--- src/rtl/ring_interlock_pkg.sv ---
// Shared types and elaboration-time helpers for the ring interlock controller.
package ring_interlock_pkg;

  typedef enum logic [2:0] {
    StIdle,
    StArm,
    StActive,
    StRelease,
    StFault
  } state_e;

  function automatic int unsigned clog2(input int unsigned v);
    int unsigned r;
    r = 0;
    while ((32'd1 << r) < v) r++;
    return r;
  endfunction

  function automatic int unsigned max_u(input int unsigned a, input int unsigned b);
    return (a > b) ? a : b;
  endfunction

endpackage

--- src/rtl/ring_rr_pick.sv ---
// Combinational round-robin picker: first requesting channel at or after ptr, cyclically.
module ring_rr_pick
  import ring_interlock_pkg::*;
#(
  parameter int unsigned N = 8
) (
  input  logic [N-1:0]          req,
  input  logic [clog2(N)-1:0]   ptr,
  output logic                  valid,
  output logic [clog2(N)-1:0]   idx
);

  localparam int unsigned IdxW  = clog2(N);
  localparam int unsigned IdxW1 = IdxW + 1;
  localparam logic [IdxW:0] NumCh = IdxW1'(N);

  logic [2*N-1:0] dbl;
  logic [N-1:0]   rot;
  logic [IdxW-1:0] off;
  logic [IdxW:0]  sum;

  always_comb begin
    // Rotating the doubled vector puts channel ptr at bit 0.
    dbl   = {req, req} >> ptr;
    rot   = dbl[N-1:0];
    valid = |req;
    off   = '0;
    for (int i = N - 1; i >= 0; i--) begin
      if (rot[i]) off = IdxW'(i);
    end
    sum = {1'b0, ptr} + {1'b0, off};
    if (sum >= NumCh) sum = sum - NumCh;
    idx = sum[IdxW-1:0];
  end

endmodule

--- src/rtl/ring_interlock_ctrl.sv ---
// Ring interlock controller: one round-robin grant at a time, supervised through
// arm/hold/release with timeouts and a latched fault cleared only explicitly.
module ring_interlock_ctrl
  import ring_interlock_pkg::*;
#(
  parameter int unsigned N        = 8,
  parameter int unsigned TIMEOUT  = 100,
  parameter int unsigned MIN_HOLD = 4
) (
  input  logic                clk,
  input  logic                rst,
  input  logic [N-1:0]        i_req,
  input  logic [N-1:0]        i_fb,
  input  logic                i_clr_fault,
  output logic [N-1:0]        o_grant,
  output logic                o_busy,
  output logic                o_fault,
  output logic [clog2(N)-1:0] o_fault_ch
);

  localparam int unsigned IdxW = clog2(N);
  localparam int unsigned CntW = clog2(max_u(TIMEOUT, MIN_HOLD) + 1);
  localparam logic [CntW-1:0] CntTimeout = CntW'(TIMEOUT - 1);
  localparam logic [CntW-1:0] CntHold    = CntW'(MIN_HOLD - 1);
  localparam logic [CntW-1:0] CntMax     = '1;
  localparam logic [IdxW-1:0] LastIdx    = IdxW'(N - 1);

  state_e          state_q, state_d;
  logic [IdxW-1:0] ptr_q, ptr_d;
  logic [IdxW-1:0] sel_q, sel_d;
  logic [IdxW-1:0] fault_ch_q, fault_ch_d;
  logic [CntW-1:0] cnt_q, cnt_d;
  logic [N-1:0]    grant_q, grant_d;

  logic            pick_valid;
  logic [IdxW-1:0] pick_idx;
  logic [N-1:0]    sel_oh;
  logic [N-1:0]    foreign;
  logic [IdxW-1:0] foreign_idx;
  logic            go_fault;
  logic [IdxW-1:0] blame;

  ring_rr_pick #(
    .N(N)
  ) u_pick (
    .req  (i_req),
    .ptr  (ptr_q),
    .valid(pick_valid),
    .idx  (pick_idx)
  );

  // Any energised actuator other than the selected one is foreign; in IDLE all are.
  always_comb begin
    sel_oh      = N'(1) << sel_q;
    foreign     = (state_q == StIdle) ? i_fb : (i_fb & ~sel_oh);
    foreign_idx = '0;
    for (int k = N - 1; k >= 0; k--) begin
      if (foreign[k]) foreign_idx = IdxW'(k);
    end
  end

  always_comb begin
    state_d    = state_q;
    ptr_d      = ptr_q;
    sel_d      = sel_q;
    grant_d    = grant_q;
    fault_ch_d = fault_ch_q;
    cnt_d      = (cnt_q == CntMax) ? cnt_q : cnt_q + CntW'(1);
    go_fault   = 1'b0;
    blame      = sel_q;

    if (state_q != StFault && |foreign) begin
      go_fault = 1'b1;
      blame    = foreign_idx;
    end else begin
      unique case (state_q)
        StIdle: begin
          cnt_d = '0;
          if (pick_valid) begin
            state_d = StArm;
            sel_d   = pick_idx;
            grant_d = N'(1) << pick_idx;
          end
        end
        StArm: begin
          if (i_fb[sel_q]) begin
            state_d = StActive;
            cnt_d   = '0;
          end else if (cnt_q == CntTimeout) begin
            go_fault = 1'b1;
          end
        end
        StActive: begin
          // Losing feedback while granted outranks a release request.
          if (!i_fb[sel_q]) begin
            go_fault = 1'b1;
          end else if (!i_req[sel_q] && cnt_q >= CntHold) begin
            state_d = StRelease;
            grant_d = '0;
            cnt_d   = '0;
          end
        end
        StRelease: begin
          if (!i_fb[sel_q]) begin
            state_d = StIdle;
            cnt_d   = '0;
            ptr_d   = (sel_q == LastIdx) ? '0 : sel_q + IdxW'(1);
          end else if (cnt_q == CntTimeout) begin
            go_fault = 1'b1;
          end
        end
        StFault: begin
          cnt_d   = '0;
          grant_d = '0;
          if (i_clr_fault && i_fb == '0) state_d = StIdle;
        end
        default: state_d = StIdle;
      endcase
    end

    if (go_fault) begin
      state_d    = StFault;
      grant_d    = '0;
      cnt_d      = '0;
      fault_ch_d = blame;
    end
  end

  always_ff @(posedge clk) begin
    if (rst) begin
      state_q    <= StIdle;
      ptr_q      <= '0;
      sel_q      <= '0;
      fault_ch_q <= '0;
      cnt_q      <= '0;
      grant_q    <= '0;
    end else begin
      state_q    <= state_d;
      ptr_q      <= ptr_d;
      sel_q      <= sel_d;
      fault_ch_q <= fault_ch_d;
      cnt_q      <= cnt_d;
      grant_q    <= grant_d;
    end
  end

  assign o_grant    = grant_q;
  assign o_busy     = (state_q == StArm) || (state_q == StActive) || (state_q == StRelease);
  assign o_fault    = (state_q == StFault);
  assign o_fault_ch = fault_ch_q;

endmodule

--- config.mk ---
export PLATFORM = ihp-sg13g2
export DESIGN_NAME = ring_interlock_ctrl
export DESIGN_NICKNAME = d
export VERILOG_FILES = /design/src/rtl/ring_interlock_pkg.sv /design/src/rtl/ring_rr_pick.sv /design/src/rtl/ring_interlock_ctrl.sv
export SDC_FILE = /design/constraint.sdc
export NUM_CORES = 1
export LEC_CHECK = 0
export ABC_AREA = 1
export BUFFER_PORTS_ARGS = -buffer_cell sg13g2_buf_4
export CELL_PAD_IN_SITES_DETAIL_PLACEMENT = 2
export CELL_PAD_IN_SITES_GLOBAL_PLACEMENT = 2
export CORE_UTILIZATION = 35
export DETAILED_ROUTE_END_ITERATION = 8
export PLACE_DENSITY = 0.9
export SLEW_MARGIN = 10
export SYNTH_ARGS = -nofsm -noshare
export SYNTH_HDL_FRONTEND = slang
export SYNTH_HIERARCHICAL = 1
export SYNTH_SLANG_ARGS = --single-unit
--- constraint.sdc ---
create_clock -name clk -period 2.6 [get_ports clk]
set_clock_uncertainty 0.1 [all_clocks]
set_input_delay 0.26 -clock clk [delete_from_list [all_inputs] [get_ports clk]]
set_output_delay 0.26 -clock clk [all_outputs]
set_load 0.01 [all_outputs]
==> results.md, run 1 <==
- Max-fanout violation count: 0
- CP Data Required Time: 2.58 ns
- Yosys cell types: 30
- Hold Startpoint: rst
- Netlist Area Pre-Place: 4470 um2
- YS warnings: 4
- Element type at the critical path end: register
- Initial Utilization: 36.2%
- Die height: 148 um
- CP dominant cell by count: nand3_1
- Max Cap Viol: 0
- Routability Congestion: 0.436
- Pwr/cell area: 174 nW/um2
- Drt total wl: 10,200 um
- Worst r2r src: ptr_q[0]
- Crit path kind: reg2reg
- Final Power: around 0.9 mW
- Top-level port count: 32
- Via density: approximately 5.5
- Hold Path Class: in2reg
- Avg Cell Area, Syn: 11.3 um2
- Gr usage total: 6.75%
- Worst path slowest cell: dfrbpq_1
- Ant. Diodes: 0
- Share of layout cells above drive strength 1: 18.5%
- CTS Hold Buffers Added: 0
- Post-synth top area share: 29.6%
- Drt drc: 0
- Clock slew at reported path FFs: 0.05 ns
- Crit path max fanout: 8
- Synth Instances: 395
- Routed via count: 2,510
- CTS Buf Count: 5
- Final ANT Viol Nets: 0
- Filler cells: 907
- Clock latency on the worst-skew pair: 0.19 ns
- H-tree depth: 2
- Final setup TNS: 0 ns
- RSZ-0062 raised after global routing: no
- Total clock sinks: 27
- P_leak: 459 nW
- Vias in the first global route: 2,790
- Crit path largest cell delay: approximately 0.27 ns
- Top-count cell post-synth: nand2_1
- FP Rows: 29
- Bufs on Longest Clock Path: 2
- Tap cell count: 0
- Max VDD drop: 0.00240 V
- Sequential-to-total area share from yosys stat: approximately 30%
- Synth top area cells: dfrbpq_1 (30%), nand2_1 (14%), nand3_1 (11%)
- Post-synth top area cell: dfrbpq_1
- Achievable Freq: around 0.44 GHz
- Arr. time, crit path: about 2.2 ns
- Setup Fix Bufs, Post-CTS: 0
- Root Buffer Master: buf_4
- Hold Fails Final Rpt: 0
- Crit path launch type: register
- Antenna violations before repair: 0
- Layout net count: between 400 and 500
- Die area: between 20,000 and 25,000 um2
- Slew at the pin with the worst max-slew slack: 0.593 ns
- Status: completed
- Slew HR: 76.4%
- Top post-synthesis cells by count: nand2_1 (86), nand3_1 (55), nor2_1 (49)
- Setup violators final: 0
- Core area: 12,400 um2
- Port bufs: 31
- Hold path cells: 2
- HPWL after detailed placement: 8710 um
- Final Max Tran Viols: 0
- Synth Register Bits: 27
- Primary FF master, synth: dfrbpq_1
- Worst R2R Setup Slack: 0.34 ns
- Die Wd: 148 um
- Final min period: between 2 and 2.5 ns
- Worst Reg-to-Reg Cells: 17
- Critical path cell sequence: inv_4 -> buf_1 -> nand2_1 -> nand3_1 -> a21oi_1 -> or2_1 -> nand2_1 -> nand2b_2 -> xnor2_1 -> nand3_1 -> nand3_1 -> nand2_1 -> nor3_1 -> nand3_1 -> nand3_1 -> nand2_2 -> nor2_2
- Launch point of the worst path: ptr_q[0]
- First-pass GRT wire length: 17,500 um
- CTS tree: built
- Routed WL per cell: 22.1 um
- Pin count of the biggest net entering global routing: 9
- Synth-to-layout area growth: 14.0%
- Global route overflow: 0
- Final Cycle Share: 86.8%
- Initial DRC count: between 90 and 100
- TritonRoute pass-1 iters: 4
[metrics by stage]
| step | worst slack [ns] | utilization, % | hold slack (ns) | area, um2 | instances |
|---|---|---|---|---|---|
| floorplan | 0.759 | - | 0.199 | 4660 | 421 |
| global placement | 0.412 | 40.6 | 0.207 | 5020 | 454 |
| detailed placement | 0.245 | 40.6 | 0.214 | 5020 | 454 |
| CTS | 0.226 | 41.2 | 0.105 | 5090 | 460 |
| global route | 0.0430 | 41.3 | 0.104 | 5100 | 460 |
| finish | 0.344 | 41.3 | 0.113 | 5100 | 460 |
[layer usage]
layer,routed length (um),vias up,GRT usage (%)
Metal1,-,1378,-
Metal2,6020,1112,18.5
Metal3,4030,20,9.60
Metal4,131,0,0
Metal5,0,-,0
[power breakdown]
| group | switching, mW | internal (mW) | total (mW) |
|---|---|---|---|
| clock network | 0.0861 | 0.0723 | 0.159 |
| registers | 0.00517 | 0.573 | 0.578 |
| logic | 0.0895 | 0.0588 | 0.148 |
[registers in the layout (all words and copies together) (netlist names)]
name / flops
sel_q: 3
ptr_q: 3
o_fault_ch: 3
cnt_q: 7
o_grant: 8
state_q: 3
[worst max-delay path, delay by kind of cell (launching register included)]
kind | cells | cell delay [ns]
buf+inv | 2 | 0.19
simple gates | 13 | 1.37
xor+xnor | 1 | 0.11
flops | 1 | 0.27
compound gates | 1 | 0.12
[cell families after synthesis]
logic type,Yosys count,synth area share [%]
XOR/XNOR,4,1.30
flip-flops,27,29.6
other,1,0.162
AND/OR/NAND/NOR,264,50.1
AO/OA/AOI/OAI,42,8.72
buffers and inverters,57,10.1
[path summary, 6_finish.rpt]
path,to
setup / recovery,o_grant[3]
hold / removal,state_q[2]
setup reg to reg,o_grant[3]
hold reg to reg,o_fault_ch[2]
[area by class of cell]
cell class	instances	area, um2	share of cell area [%]
Tie cell	27	196	3.84
Multi-Input combinational cell	310	2700	52.9
Inverter	48	278	5.44
Clock inverter	1	5.44	0.107
Clock buffer	5	72.6	1.42
Sequential cell	27	1320	25.9
Timing Repair Buffer	42	530	10.4
[timing repair]
item,in CTS,in global routing
setup endpoints to repair,0,2
resized for setup,0,1
hold endpoints to repair,0,0
[cell usage in the layout, fill, tap and decap left out, drive strengths merged]
cell type,Yosys,layout
buf,9,47
o21ai,12,12
nand2b,5,5
nor2,63,63
a21oi,29,29
nor2b,13,13
nand4,1,1
tiehi,1,27
nor4,4,4
inv,48,49
a21o,1,1
nand3,55,55
dfrbpq,27,27
xnor2,4,4
or2,1,1
nand3b,1,1
nand2,109,109
and2,4,4
nor3,8,8
Note: power is estimated with default switching activity, not from simulation.
==> inputs of run 2 (changes only) <==
- SYNTH_HIERARCHICAL: 1 -> not set
==> run 2 against run 1 <==
Setup slack gained 0.23 ns. First-iteration DRC count grew 49%. Synthesized cell count decreased by 12%. Global-route usage about the same. Wire length fell by 7.2%. Total power fell by 3.6%. Flip-flop and latch count unchanged. Worst hold slack lost 0.014 ns. Clock power is 4% higher. Largest power group unchanged.
==> results.md, run 2 <==
- Routed via count: 2,371 (-5.5%)
- CTS Hold Buffers Added: 0 (unchanged)
- Root Buffer Master: buf_4
- Vias in the first global route: 2,644 (-5.2%)
- Final Cycle Share: 77.9% (-8.9 points)
- FP Rows: 28 (-3.4%)
- Gr usage total: 6.73% (-0.022 points)
- CTS Buf Count: 5 (unchanged)
- Layout Cells excl Fill: 416 (-9.6%)
- Post-synth top area cell: dfrbpq_1
- Synth Register Bits: 27 (unchanged)
- Sequential-to-total area share from yosys stat: 32.6% (+3.0 points)
- Multi-input logic area: 2340 um2 (-13%)
- Netlist Area Pre-Place: 4060 um2 (-9.2%)
- Die Wd: 143 um (-3.6%)
- Clock slew at reported path FFs: 0.06 ns (about the same)
- First-pass GRT wire length: 15,900 um (-9.1%)
- Avg Cell Area, Syn: 11.6 um2 (+2.8%)
- Primary FF master, synth: dfrbpq_1
- Final setup margin: 0.575 ns (+0.231 ns)
- Final ANT Viol Nets: 0 (unchanged)
- Max VDD drop: 0.00245 V (+2.1%)
- RSZ-0062 raised after global routing: no
- Core area: 11,300 um2 (-8.4%)
- Crit path max fanout: 8 (unchanged)
- Initial DRC count: 143 (+49%)
- Top-count cell post-synth: nand2_1
- Tap cell count: 0 (unchanged)
- Final setup TNS: 0 ns (unchanged)
- Bufs on Longest Clock Path: 2 (unchanged)
- Share of layout cells above drive strength 1: 17.1% (-1.4 points)
- Max Cap Viol: 0 (unchanged)
- Synth top area cells: dfrbpq_1 (33%), nand2_1 (15%), nand3_1 (8.7%)
- Initial Utilization: 35.9% (-0.33 points)
- Layout net count: 436 (-9.2%)
- CTS tree: built
- Drt total wl: 9450 um (-7.2%)
- Post-synth top area share: 32.6% (+3.0 points)
- Leading cell type in the layout, fill and taps excluded: nand2_1
- Synth Instances: 349 (-12%)
- Top-level port count: 32 (unchanged)
- CP Data Required Time: 2.57 ns (about the same)
- Crit path launch type: register
- Global route overflow: 0 (unchanged)
- Arr. time, crit path: 1.99 ns (-0.24 ns)
- Setup violators final: 0 (unchanged)
- Routability Congestion: 0.473 (+8.6%)
- Synth-to-layout area growth: 17.2%
- Drt drc: 0 (unchanged)
- FF+latch area: 1320 um2 (unchanged)
- Final min period: 2.02 ns (-0.231 ns)
- Top post-synthesis cells by count: nand2_1 (86), inv_1 (41), nand3_1 (39)
- Pwr/cell area: 179 nW/um2 (+3.3%)
- Final Power: 0.853 mW (-3.6%)
- Clock latency on the worst-skew pair: 0.20 ns (about the same)
- Pin count of the biggest net entering global routing: 9 (unchanged)
- Max-fanout violation count: 0 (unchanged)
- Element type at the critical path end: register
- H-tree depth: 2 (unchanged)
- Status: completed
- Max reg flops: 8 (unchanged)
- TritonRoute pass-1 iters: 4 (unchanged)
- Via density: 5.70 (+4.5%)
- P_leak: 411 nW (-10%)
- Slew HR: 76.5% (+0.13 points)
- Filler cells: 834 (-8.0%)
- Routed WL per cell: 22.7 um (+2.6%)
- Die area: 20,400 um2 (-7.1%)
- Setup Fix Bufs, Post-CTS: 0 (unchanged)
- Port bufs: 31 (unchanged)
- Inst Count DP: 410 (-9.7%)
- Achievable Freq: 0.494 GHz (+11%)
- Pre-CTS WS: 0.605 ns (+0.360 ns)
- Yosys cell types: 30 (unchanged)
- Ant. Diodes: 0 (unchanged)
- Total clock sinks: 27 (unchanged)
- Die height: 143 um (-3.6%)
- YS warnings: 1 (-3)
- Crit path kind: reg2reg
- Hold Fails Final Rpt: 0 (unchanged)
- Slew at the pin with the worst max-slew slack: 0.589 ns (-0.00321 ns)
- Hold Path Class: in2reg
- HPWL after detailed placement: 7970 um (-8.4%)
- Most frequent cells in the layout: nand2_1 (86), inv_1 (42), nand3_1 (39), a21oi_1 (38), buf_4 (36)
- CTS resizes: 0 (unchanged)
- Antenna violations before repair: 0 (unchanged)
- Final Max Tran Viols: 0 (unchanged)
[run 2: layout make-up]
class | instances | share of cell area, %
inverters | 52 | 6.52
clock inverters | 1 | 0.114
multi-input cells | 264 | 49.1
tie cells | 27 | 4.12
clock buffers | 5 | 1.52
flip-flops and latches | 27 | 27.8
repair buffers | 40 | 10.8
[run 2: worst paths after layout]
kind                            startpoint          to  depth (start not counted)  slack (ns)
worst max-delay path              ptr_q[0]  o_grant[0]                         16        0.58
worst min-delay path                   rst  state_q[2]                          2         0.1
worst max register to register    ptr_q[0]  o_grant[0]                         16        0.58
worst min register to register    cnt_q[0]    cnt_q[0]                          1        0.19
[run 2: worst max-delay path: stages (launching register included)]
cell	delay, ns
dfrbpq_1	0.23
inv_2	0.05
buf_1	0.14
nand2_1	0.08
nand3_1	0.11
a21o_1	0.15
nand2_1	0.08
nand2_1	0.08
inv_1	0.08
nand2_1	0.07
xnor2_1	0.14
nand3_1	0.20
nand2_1	0.13
inv_1	0.06
nor2_2	0.06
nand2_1	0.06
a21oi_1	0.07
[run 2: metrics by stage]
step | hold slack [ns] | instance area [um2] | util [%]
2_1_floorplan | 0.159 | 4250 | -
3_5_place_dp | 0.188 | 4680 | 41.3
3_3_place_gp | 0.176 | 4680 | 41.3
6_report | 0.0988 | 4760 | 42.0
5_1_grt | 0.0886 | 4760 | 42.0
4_1_cts | 0.0893 | 4760 | 42.0
[run 2: cells by family after synthesis]
logic type | Yosys count | synth area share, %
AND/OR/NAND/NOR | 194 | 40.2
AO/OA/AOI/OAI | 65 | 15.5
buffers and inverters | 57 | 9.74
flip-flops | 27 | 32.6
XOR/XNOR | 5 | 1.79
other | 1 | 0.179
[run 2: power by group]
part           switching [mW]  total [mW]  internal (mW)
logic                  0.0710       0.116         0.0452
registers             0.00380       0.572          0.568
clock network          0.0923       0.165         0.0725
[run 2: metal layers]
metal | up-vias | global-route usage [%] | wire [um]
Metal4 | 0 | 0 | 113
Metal3 | 23 | 9.48 | 3760
Metal1 | 1268 | - | -
Metal5 | - | 0 | 0
Metal2 | 1080 | 18.5 | 5570
